==> config.mk <==
export PLATFORM = asap7
export DESIGN_NAME = alu_cmd_driver
export DESIGN_NICKNAME = d
export VERILOG_FILES = /design/src/rtl/alu_cmd_driver.sv
export SDC_FILE = /design/constraint.sdc
export NUM_CORES = 1
export LEC_CHECK = 0
export BUFFER_PORTS_ARGS = -buffer_cell BUFx2_ASAP7_75t_R
export CAP_MARGIN = 20
export CORE_AREA = 1 1 12.8 13
export CORNER = TC
export CTS_BUF_LIST = BUFx2_ASAP7_75t_R BUFx4_ASAP7_75t_R BUFx8_ASAP7_75t_R
export CTS_CLUSTER_SIZE = 12
export DETAILED_ROUTE_END_ITERATION = 8
export DIE_AREA = 0 0 13.8 14
export PLACE_DENSITY = 0.69
export SLEW_MARGIN = 40
export SYNTH_ARGS = -nofsm -noshare
export SYNTH_HDL_FRONTEND = slang
export SYNTH_SLANG_ARGS = --single-unit
==> constraint.sdc <==
# times in ps, capacitances in fF
create_clock -name clk -period 422 [get_ports clk]
set_clock_uncertainty 20 [all_clocks]
set_input_delay 84.4 -clock clk [delete_from_list [all_inputs] [get_ports clk]]
set_output_delay 84.4 -clock clk [all_outputs]
set_load 2 [all_outputs]
==> src/rtl/alu_cmd_driver.sv <==
`default_nettype none
// ============================================================================
// Module   : alu_cmd_driver
// Function : Queues ALU commands, drives operands to an external ALU, waits
//            SETTLE_CYCLES, captures the result and presents it as a response.
//            Optional macro ALU_DRV_CHAIN_EN enables result chaining into A.
// Revision : 1.0 - initial release
// ============================================================================
module alu_cmd_driver #(
    parameter int SETTLE_CYCLES = 1,
    parameter int DEPTH         = 4
) (
    input  logic       clk,
    input  logic       rst,
    input  logic       cmd_valid,
    output logic       cmd_ready,
    input  logic [3:0] cmd_op,
    input  logic [3:0] cmd_a,
    input  logic [3:0] cmd_b,
    input  logic       cmd_chain,
    output logic [3:0] alu_op,
    output logic [3:0] alu_a,
    output logic [3:0] alu_b,
    input  logic [7:0] alu_res,
    output logic       rsp_valid,
    input  logic       rsp_ready,
    output logic [7:0] rsp_data,
    output logic [3:0] rsp_seq,
    output logic [3:0] err_count,
    output logic       busy
);

    localparam int AW = (DEPTH > 1) ? $clog2(DEPTH) : 1;
    localparam logic [AW:0] PTR_ONE     = {{AW{1'b0}}, 1'b1};
    localparam logic [2:0]  SETTLE_LOAD = 3'(SETTLE_CYCLES);

    localparam logic [1:0] S_IDLE  = 2'd0;
    localparam logic [1:0] S_DRIVE = 2'd1;
    localparam logic [1:0] S_RESP  = 2'd2;

    logic [3:0] fifo_op [DEPTH];
    logic [3:0] fifo_a  [DEPTH];
    logic [3:0] fifo_b  [DEPTH];

    logic [AW:0]   wr_ptr;
    logic [AW:0]   rd_ptr;
    logic [AW-1:0] wr_idx;
    logic [AW-1:0] rd_idx;
    logic          empty;
    logic          full;
    logic          push;
    logic          load;
    logic [1:0]    state;
    logic [2:0]    settle_cnt;
    logic [3:0]    head_a;

    assign wr_idx    = wr_ptr[AW-1:0];
    assign rd_idx    = rd_ptr[AW-1:0];
    assign empty     = (wr_ptr == rd_ptr);
    assign full      = (wr_ptr[AW] != rd_ptr[AW]) && (wr_idx == rd_idx);
    assign cmd_ready = !full && !rst;
    assign push      = cmd_valid && cmd_ready;
    // A pop happens exactly when a new command is loaded onto the ALU.
    assign load      = !empty && ((state == S_IDLE) || ((state == S_RESP) && rsp_ready));
    assign busy      = (state != S_IDLE) || !empty;

`ifdef ALU_DRV_CHAIN_EN
    logic       fifo_chain [DEPTH];
    logic [3:0] last_res;

    assign head_a = fifo_chain[rd_idx] ? last_res : fifo_a[rd_idx];

    always_ff @(posedge clk) begin
        if (push) begin
            fifo_chain[wr_idx] <= cmd_chain;
        end
    end

    always_ff @(posedge clk or posedge rst) begin
        if (rst) begin
            last_res <= 4'd0;
        end else if ((state == S_DRIVE) && (settle_cnt == 3'd1)) begin
            last_res <= alu_res[3:0];
        end
    end
`else
    logic unused_chain;
    assign unused_chain = cmd_chain;
    assign head_a       = fifo_a[rd_idx];
`endif

    // Storage needs no reset: only the pointers define which entries are live.
    always_ff @(posedge clk) begin
        if (push) begin
            fifo_op[wr_idx] <= cmd_op;
            fifo_a[wr_idx]  <= cmd_a;
            fifo_b[wr_idx]  <= cmd_b;
        end
    end

    always_ff @(posedge clk or posedge rst) begin
        if (rst) begin
            wr_ptr     <= '0;
            rd_ptr     <= '0;
            state      <= S_IDLE;
            settle_cnt <= 3'd0;
            alu_op     <= 4'd0;
            alu_a      <= 4'd0;
            alu_b      <= 4'd0;
            rsp_valid  <= 1'b0;
            rsp_data   <= 8'd0;
            rsp_seq    <= 4'd0;
            err_count  <= 4'd0;
        end else begin
            if (push) begin
                wr_ptr <= wr_ptr + PTR_ONE;
            end
            if (load) begin
                rd_ptr     <= rd_ptr + PTR_ONE;
                alu_op     <= fifo_op[rd_idx];
                alu_a      <= head_a;
                alu_b      <= fifo_b[rd_idx];
                settle_cnt <= SETTLE_LOAD;
            end
            case (state)
                S_IDLE: begin
                    if (load) begin
                        state <= S_DRIVE;
                    end
                end
                S_DRIVE: begin
                    if (settle_cnt == 3'd1) begin
                        rsp_data  <= alu_res;
                        rsp_valid <= 1'b1;
                        state     <= S_RESP;
                        if (alu_res[4] && (err_count != 4'hF)) begin
                            err_count <= err_count + 4'd1;
                        end
                    end else begin
                        settle_cnt <= settle_cnt - 3'd1;
                    end
                end
                S_RESP: begin
                    if (rsp_ready) begin
                        rsp_valid <= 1'b0;
                        rsp_seq   <= rsp_seq + 4'd1;
                        state     <= load ? S_DRIVE : S_IDLE;
                    end
                end
                default: begin
                    state <= S_IDLE;
                end
            endcase
        end
    end

endmodule
`default_nettype wire

==> results of run 1 <==
placed cells by master, fill, tap and decap left out, types with 23 or more instances in the layout:
cell type    count
NAND2x1         30
INVx1           86
AO21x2          23
DFFHQNx1        48
TIEHIx1         40
AND3x1          43
OR3x1           29
BUFx2           55
OA21x2          36
DFFASRHQNx1     40
OA211x2         25
metal layers:
metal | share of wire | wire, µm | global-route usage
M2 | 0.38 | 438 | 0.1641
M3 | 0.48 | 546 | 0.1463
M4 | 0.099 | 113 | 0.02744
M5 | 0.040 | 46 | 0.03058
M6 | 0 | 0 | 0
M7 | 0 | 0 | 0
metrics by stage:
step	worst slack, ps	area, µm²	instances	power (mW)	utilization
2_1_floorplan	96.57	63.00	497	1.109	-
3_3_place_gp	70.46	67.36	617	1.167	0.4817
3_5_place_dp	66.78	67.36	617	1.178	0.4817
4_1_cts	6.558	69.36	635	1.321	0.4959
5_1_grt	8.601	69.62	638	1.375	0.4978
6_report	18.52	69.62	638	1.324	0.4978
worst max-delay path by stage:
stage / endpoint / slack, ps / startpoint
global placement: cmd_ready / 70 / wr_ptr[0]
detailed placement: cmd_ready / 67 / wr_ptr[0]
floorplan: fifo_a[2][3] / 97 / rst
finish: cmd_ready / 19 / wr_ptr[1]
global route: cmd_ready / 9 / wr_ptr[1]
CTS: cmd_ready / 7 / wr_ptr[0]
sequential cells by signal (all words and copies together), names as in the netlist:
name,flops
state,2
fifo_b,16
wr_ptr,3
alu_op,4
alu_b,4
err_count,4
alu_a,4
rsp_data,8
settle_cnt,3
rsp_valid,1
fifo_a,16
fifo_op,16
rsp_seq,4
rd_ptr,3
synthesized netlist by cell type, types with 2 or more instances:
library cell / number
INVx1: 86
DFFHQNx1: 48
OA21x2: 36
OAI21x1: 4
OR2x2: 8
AND4x1: 4
AND2x2: 5
AND4x2: 2
DFFASRHQNx1: 40
NAND2x2: 2
AND3x1: 43
NOR2x1: 5
OR4x1: 3
NAND2x1: 30
XOR2x2: 2
BUFx6f: 4
XNOR2x2: 7
XNOR2x1: 3
OR3x1: 29
AO21x2: 23
AO21x1: 18
OA211x2: 25
BUFx3: 9
BUFx2: 13
worst register-to-register path, stage by stage (launching register included):
cell and delay (ps):
DFFASRHQNx1 82, XNOR2x1 49, NAND3x2 48, BUFx3 50, NAND2x2 32, AO21x2 36
power by group:
group | leakage [nW] | internal, mW | total, mW | switching (mW)
Sequential | 18.4 | 0.446 | 0.508 | 0.0619
Clock | 1.82 | 0.0502 | 0.140 | 0.0896
Combinational | 31.2 | 0.332 | 0.676 | 0.344
Total | 51.4 | 0.829 | 1.32 | 0.496
timing repair:
action	4_1_cts	5_1_grt
pin swaps	1	0
endpoints found under the setup margin	1	1
hold buffers	1	0
setup buffers	0	3
hold endpoints to repair	1	0
cloned	1	0
area by class of cell:
class                      count  area [µm²]  share of cell area
clock inverter                 6      0.7436             0.01068
timing repair buffer          63       4.709             0.06764
inverter                      87       3.820             0.05487
tap                           88       2.566             0.03686
tie                           40       1.750             0.02513
clock buffer                  10       1.021             0.01466
multi-input combinational    256       25.85              0.3713
sequential                    88       29.16              0.4188
cell families after synthesis:
group,Yosys count
simple gates,135
xor+xnor,12
compound gates,108
other cells,1
flops,88
buf+inv,114
==> impl_metrics.csv, run 1 <==
group,metric,value,unit
layout,synthToLayoutAreaGrowth,13.58,%
cts,clock_sinks,88,
logic_synthesis,syn_inst,458,
route,vias,4185,
worst_setup_path,cp.required,318,ps
route,drtAntennaViolNets,0,
grt,grt-ovfl-total,0,
floorplan,rows,44,
placed_design,portBuffers,54,
grt,grt_max_degree,51,
worst_setup_path,timing.rr.end,"fifo_op[0][2]",
cts,clk_latency,66,ps
logic_synthesis,netlist.area_leader.share,0.2474,
logic_synthesis,synth_warnings,1,
timing,final_max_slew_viol_count,0,
cts,h-tree-depth,3,
route,dr.pass1.iters,6,
logic_synthesis,avgSynthCellArea,0.1338,µm²
flow_run,cap_violations,0,
logic_synthesis,synth.cell_area,61.29,µm²
cts,clk_path_buf_depth,2,
worst_setup_path,end_kind,"output pin",
worst_setup_path,slowest_stage,"DFFASRHQNx1",
route,drc,0,
floorplan,start_util,0.4383,
logic_synthesis,synthSimpleGateAreaFrac,0.2022,
timing,fmax,2478,MHz
floorplan,die_h,14,µm
logic_synthesis,yosys.area.top_type,"DFFASRHQNx1",
timing,fin_crit,403.5,ps
logic_synthesis,ys_types,33,
layout,nets,570,
worst_setup_path,path_buf_inv,1,
logic_synthesis,seq_area_frac_synth,0.4757,
cts,numCtsBuffers,9,
grt,grt_pass1_vias,3891,
timing,rsz0062_at_grt,"false",
floorplan,fp.dieW,13.80,µm
logic_synthesis,synthAdderAreaFrac,0,
timing,holdWs,15.84,ps
worst_setup_path,slowest_delay,82,ps
logic_synthesis,synth-xor-area-share,0.03211,
cts,clockRootBuffer,"BUFx4",
min_path,hp-class,"in2async",
cts,cts_tree,"built",
worst_setup_path,crit_fanout,12,
floorplan,dieArea,193.2,µm²
layout,diodes,0,
floorplan,core,139.9,µm²
logic_synthesis,synth_compound_area_frac,0.1848,
timing,setup_viol,0,
worst_setup_path,r2r_start,"wr_ptr[1]",
outcome,status,"finished clean",
layout,nFillCells,723,
logic_synthesis,synth_comb_area_leader,"simple AND/OR/NAND/NOR gates",
worst_setup_path,path_class,"reg2out",
placed_design,hpwl,772.7,µm
timing,fin_crit_sh,0.9561,
grt,grt_use_total,0.07503,
power_and_ir_drop,p_leak,51.35,nW
worst_setup_path,startpoint_type,"flip-flop",
route,drt-vias-per-instance,6.560,
route,routed_wl,1145,µm
logic_synthesis,async_flop_share,0.4545,
layout,drive_gt1_frac,0.3527,
route,drt_iter0_markers,127,
worst_setup_path,reg2regPathDepth,5,
worst_setup_path,r2r_setup_slack,103,ps
timing,relSlewSlack,0.4928,
grt,grt_pass1_wl,1859,µm
logic_synthesis,synthFlopType,"DFFHQNx1",
timing,setup_tns,0,ps
cts,clkSlewWorstSetupHoldPaths,28,ps
cts,post_cts_resized,0,
power_and_ir_drop,powerDensity,19020,nW/µm²
timing,hold_violations,0,
timing,worst_pin_slew,162.3,ps
floorplan,pin_count,56,
worst_setup_path,cp.depth,4,
logic_synthesis,synth_area_leaders,"DFFASRHQNx1 (25%), DFFHQNx1 (23%), AND3x1 (6.1%)",
logic_synthesis,yosys_register_bits,88,
worst_setup_path,critPathArrivalTime,299,ps
power_and_ir_drop,peakVddDrop,4939,µV
route,routedWlPerCell,1.795,µm
worst_setup_path,path_delay_family,"flip-flops",
placed_design,gp_congestion,0.5379,
worst_setup_path,worstPathCellList,"XNOR2x1 > NAND3x2 > AND2x2 > BUFx2",
Power figures use the tool's default switching activity.
==> run 2, diff against run 1 <==
CORE_AREA = 1 1 10.9 11.1   (was 1 1 12.8 13)
DIE_AREA = 0 0 11.9 12.1   (was 0 0 13.8 14)
PLACE_DENSITY = 0.91   (was 0.69)
SETUP_SLACK_MARGIN = 50.0   (was not set)
==> run 2 against run 1 <==
  * Non-clock buffer count is 7 higher
  * Critical path depth up 1
  * Sequential cell count is the same
  * Worst hold slack got worse by 4.8 ps
  * Highest routed layer unchanged
==> impl_metrics.csv, run 2 (same netlist as run 1, synthesis figures left out) <==
group,metric,value,unit
timing,final_max_slew_viol_count,0,
placed_design,place_inst,602,
layout,instances_no_fill,631,
timing,setup_tns,0,ps
timing,holdWs,11.08,ps
layout,most-common-layout-cells,"INVx1 (86), BUFx2 (63), DFFHQNx1 (48), AND3x1 (43)",
timing,fin_crit_sh,0.8679,
grt,grt_pass1_vias,3852,
layout,synthToLayoutAreaGrowth,13.61,%
timing,relSlewSlack,0.4886,
floorplan,core,98.18,µm²
placed_design,portBuffers,54,
route,dr_wl_m3,550,µm
layout,design_area,69.63,µm²
route,drc,0,
grt,grt_pass1_wl,1795,µm
route,routed_wl,1094,µm
timing,setup_viol,0,
cts,h-tree-depth,3,
outcome,status,"finished clean",
worst_setup_path,startpoint_type,"flip-flop",
floorplan,start_util,0.6243,
worst_setup_path,timing.rr.end,"wr_ptr[2]",
layout,multi_input_comb_area,25.85,µm²
timing,fmax,2730,MHz
grt,grt_use_total,0.09708,
cts,clockRootBuffer,"BUFx2",
cts,numCtsBuffers,9,
cts,clkSlewWorstSetupHoldPaths,39,ps
layout,final_common_cell,"INVx1",
layout,register_area,29.16,µm²
flow_run,cap_violations,0,
timing,fin_ws,55.73,ps
worst_setup_path,crit_fanout,3,
timing,rsz0062_at_grt,"true",
floorplan,fp.dieW,11.90,µm
layout,drive_gt1_frac,0.3609,
placed_design,dpl_worst_slack,67.56,ps
layout,nFillCells,483,
power_and_ir_drop,p_leak,52.20,nW
route,wl_m2,365,µm
power_and_ir_drop,power,1.349,mW
min_path,hp-class,"in2async",
cts,clk_path_buf_depth,2,
floorplan,pin_count,56,
layout,diodes,0,
layout,nets,577,
route,drtAntennaViolNets,0,
route,dr.pass1.iters,6,
timing,hold_violations,0,
floorplan,dieArea,144.0,µm²
grt,grt_max_degree,51,
worst_setup_path,r2r_start,"wr_ptr[0]",
worst_setup_path,cp.required,318,ps
floorplan,die_h,12.10,µm
layout,post-route-util,0.7092,
route,routedWlPerCell,1.734,µm
worst_setup_path,r2r_setup_slack,87,ps
power_and_ir_drop,powerDensity,19370,nW/µm²
placed_design,gp_congestion,0.5117,
route,drt_iter0_markers,142,
cts,clock_sinks,88,
floorplan,rows,37,
timing,fin_crit,366.3,ps
worst_setup_path,end_kind,"output pin",
worst_setup_path,path_class,"reg2out",
worst_setup_path,critPathArrivalTime,262,ps
placed_design,dpl_cell_area,66.92,µm²
placed_design,hpwl,746,µm
worst_setup_path,reg2regPathDepth,6,
cts,clk_latency,69,ps
route,drt-vias-per-instance,6.564,
power_and_ir_drop,peakVddDrop,6345,µV
layout,reg_top3,"fifo_a x16, fifo_b x16, fifo_op x16",
route,wl_m4,137,µm
route,vias,4142,
timing,worst_pin_slew,163.7,ps
cts,cts_tree,"built",
grt,grt-ovfl-total,0,
-- run 2: area by class of cell --
class / instances / share of cell area
clock buffer: 12 / 0.01696
clock inverter: 4 / 0.004606
inverter: 87 / 0.05486
multi-input combinational: 256 / 0.3712
sequential: 88 / 0.4188
tap: 74 / 0.03099
tie: 40 / 0.02513
timing repair buffer: 70 / 0.07747
-- run 2: how the worst max path moves through the flow --
stage	from	to	cells after the start
2_1_floorplan	rst	fifo_a[2][3]	5
4_1_cts	wr_ptr[2]	busy	5
3_5_place_dp	wr_ptr[0]	cmd_ready	4
3_3_place_gp	wr_ptr[0]	cmd_ready	4
6_report	wr_ptr[2]	busy	5
5_1_grt	wr_ptr[2]	busy	5
-- run 2: timing repair --
| item | 4_1_cts | 5_1_grt |
|---|---|---|
| setup buffers | 10 | 1 |
| endpoints found under the hold margin | 1 | 0 |
| gates resized for setup | 1 | 0 |
| pin swaps | 4 | 1 |
| endpoints found under the setup margin | 2 | 2 |
| hold buffers | 1 | 0 |
| gates cloned | 1 | 0 |
-- run 2: metal layers --
layer | GRT usage | part of all wire | vias to the layer above
M7 | 0 | 0 | -
M6 | 0 | 0 | 0
M5 | 0.03752 | 0.037 | 0
M4 | 0.02704 | 0.13 | 37
M3 | 0.1959 | 0.50 | 274
M2 | 0.2166 | 0.33 | 2196
M1 | - | - | 1635
-- run 2: power breakdown --
part,switching (mW),internal (mW)
Clock,0.0829,0.0492
Combinational,0.353,0.358
Sequential,0.0604,0.445
Total,0.496,0.853
-- run 2: critical path, stage by stage (launching register included) --
cell	delay, ps
DFFASRHQNx1	76
XNOR2x2	37
AND3x1	28
AND3x1	26
INVx1	9
BUFx3	19
==> run 3, diff against run 2 <==
CAP_MARGIN = 10   (was 20)
CORE_AREA = 1 1 13.7 13.9   (was 1 1 10.9 11.1)
DIE_AREA = 0 0 14.7 14.9   (was 0 0 11.9 12.1)
PLACE_DENSITY = 0.64   (was 0.91)
clock period = 314 ps   (was 422 ps; I/O delays follow)
==> run 3 against run 2 <==
  * The flow now finishes with violations (negative setup slack)
  * Critical path type unchanged
  * First-iteration DRC count down 40%
  * Total power rose by 51%
  * Routed wire length grew 17%
  * Sequential cell count did not move
  * Utilization decreased by 24 points
  * Critical endpoint is now cmd_ready
  * Global-route usage is 2.5 points lower
  * Sequential share of layout area is 3.0 points lower
==> impl_metrics.csv, run 3 (same netlist as run 1, synthesis figures left out) <==
group,metric,value,unit
outcome,status,"complete, but fails checks",
outcome,violations,"negative setup slack",
timing,fmax,2966,MHz
route,drc,0,
route,vias,4399,
cts,clockRootBuffer,"BUFx4",
power_and_ir_drop,switching_share,0.3552,
cts,clock_sinks,88,
layout,final_common_cell,"INVx1",
power_and_ir_drop,power_frac_seq,0.331,
placed_design,hpwl,810.2,µm
layout,most-common-layout-cells,"INVx1 (84), BUFx2 (58), DFFHQNx1 (48), AND3x1 (42)",
worst_setup_path,critPathArrivalTime,254,ps
layout,diodes,0,
timing,hold_violations,0,
route,routed_wl,1277,µm
timing,fin_crit,337.1,ps
power_and_ir_drop,p_int,1.312,mW
power_and_ir_drop,p_leak,60.93,nW
worst_setup_path,end_kind,"output pin",
worst_setup_path,startpoint_type,"flip-flop",
power_and_ir_drop,power,2.035,mW
layout,synthToLayoutAreaGrowth,22.50,%
worst_setup_path,path_class,"reg2out",
timing,relSlewSlack,0.5854,
cts,cts_tree,"built",
timing,rsz0062_at_grt,"true",
route,drt_iter0_markers,85,
floorplan,core,160.4,µm²
worst_setup_path,cp.required,231,ps
layout,nets,606,
min_path,hp-class,"in2reg",
floorplan,fp.dieW,14.70,µm
timing,fin_crit_sh,1.074,
placed_design,gp_congestion,0.5591,
grt,grt_max_degree,51,
power_and_ir_drop,clkPwrFrac,0.093,
power_and_ir_drop,peakVddDrop,5105,µV
worst_setup_path,crit_fanout,2,
cts,clkSlewWorstSetupHoldPaths,27,ps
grt,grt_pass1_vias,4069,
timing,final_max_slew_viol_count,0,
placed_design,dpl_worst_slack,8.314,ps
layout,drive_gt1_frac,0.4027,
grt,grt-ovfl-total,0,
route,drt-vias-per-instance,6.469,
floorplan,rows,47,
route,drtAntennaViolNets,0,
cts,numCtsBuffers,9,
route,dr.pass1.iters,4,
floorplan,die_h,14.90,µm
power_and_ir_drop,switching_power,0.7227,mW
power_and_ir_drop,powerDensity,27100,nW/µm²
floorplan,dieArea,219.0,µm²
floorplan,start_util,0.3822,
layout,reg_top3,"fifo_a x16, fifo_b x16, fifo_op x16",
timing,fin_ws,-23.11,ps
flow_run,cap_violations,0,
cts,clk_path_buf_depth,2,
power_and_ir_drop,power_frac_comb,0.576,
grt,grt_pass1_wl,2011,µm
cts,clk_latency,65,ps
floorplan,pin_count,56,
timing,worst_pin_slew,132.7,ps
cts,h-tree-depth,3,
route,routedWlPerCell,1.878,µm
placed_design,portBuffers,54,
grt,grt_use_total,0.07190,
timing,setup_tns,-45.48,ps
timing,setup_viol,2,
## run 3: cell types whose count changed in the layout (fill, tap and decap cells not counted), sizes merged
cell / before / now
NAND3: 2 / 1
INV: 91 / 89
BUF: 82 / 110
NOR2: 6 / 7
NAND2: 32 / 35
## run 3: area by class of cell
cell class              instances  area (µm²)
fillers                       813       85.26
flip-flops and latches         88       29.16
multi-input cells             259       26.74
repair buffers                 96       9.244
inverters                      87       3.893
well taps                      94       2.741
tie cells                      40       1.750
clock buffers                  14       1.385
clock inverters                 2      0.1750
## run 3: final timing paths
path | slack [ps] | end | cells past startpoint | from
worst min register to register | 44 | fifo_b[2][1] | 2 | fifo_b[2][1]
worst max-delay path | -23 | cmd_ready | 5 | wr_ptr[2]
min in group asynchronous | 20 | rd_ptr[0] | 3 | rst
max in group asynchronous | 207 | alu_a[3] | 3 | rst
worst min-delay path | 12 | rsp_data[1] | 3 | alu_res[1]
worst max register to register | 22 | fifo_b[0][3] | 8 | wr_ptr[2]
## run 3: through the flow
step / cell area [µm²] / hold WS [ps] / cells / utilization
after floorplan: 63.15 / 42.24 / 497 / -
after global placement: 68.35 / 45.00 / 630 / 0.4263
after detailed placement: 68.35 / 45.24 / 630 / 0.4263
after CTS: 74.43 / 1.224 / 673 / 0.4642
after global routing: 75.09 / 6.962 / 680 / 0.4683
final: 75.09 / 11.77 / 680 / 0.4683
## run 3: power groups by stage
stage	sequential (mW)	clock, mW	combinational (mW)
after floorplan	0.686	0	0.810
after global placement	0.692	0	0.916
after detailed placement	0.694	0	0.925
after CTS	0.675	0.190	1.14
after global routing	0.682	0.200	1.22
final	0.674	0.188	1.17
## run 3: critical path, cell delays in order (launching register included)
cell and delay (ps):
DFFASRHQNx1 69, BUFx3 27, XOR2x2 32, NAND3x2 22, AND2x4 23, BUFx6f 16
## run 3: timing repair
| item | CTS | global route |
|---|---|---|
| endpoints found under the hold margin | 0 | 2 |
| endpoints found under the setup margin | 72 | 80 |
| pin swaps | 39 | 23 |
| setup buffers | 20 | 5 |
| hold buffers | 0 | 2 |
| gates cloned | 7 | 0 |
| gates resized for setup | 42 | 1 |
## run 3: per-layer routing
layer	up-vias	global-route usage	wire, µm
M1	1697	-	-
M2	2446	0.1590	486
M3	221	0.1485	655
M4	35	0.02315	105
M5	0	0.01879	31
M6	0	0	0
M7	-	0	0
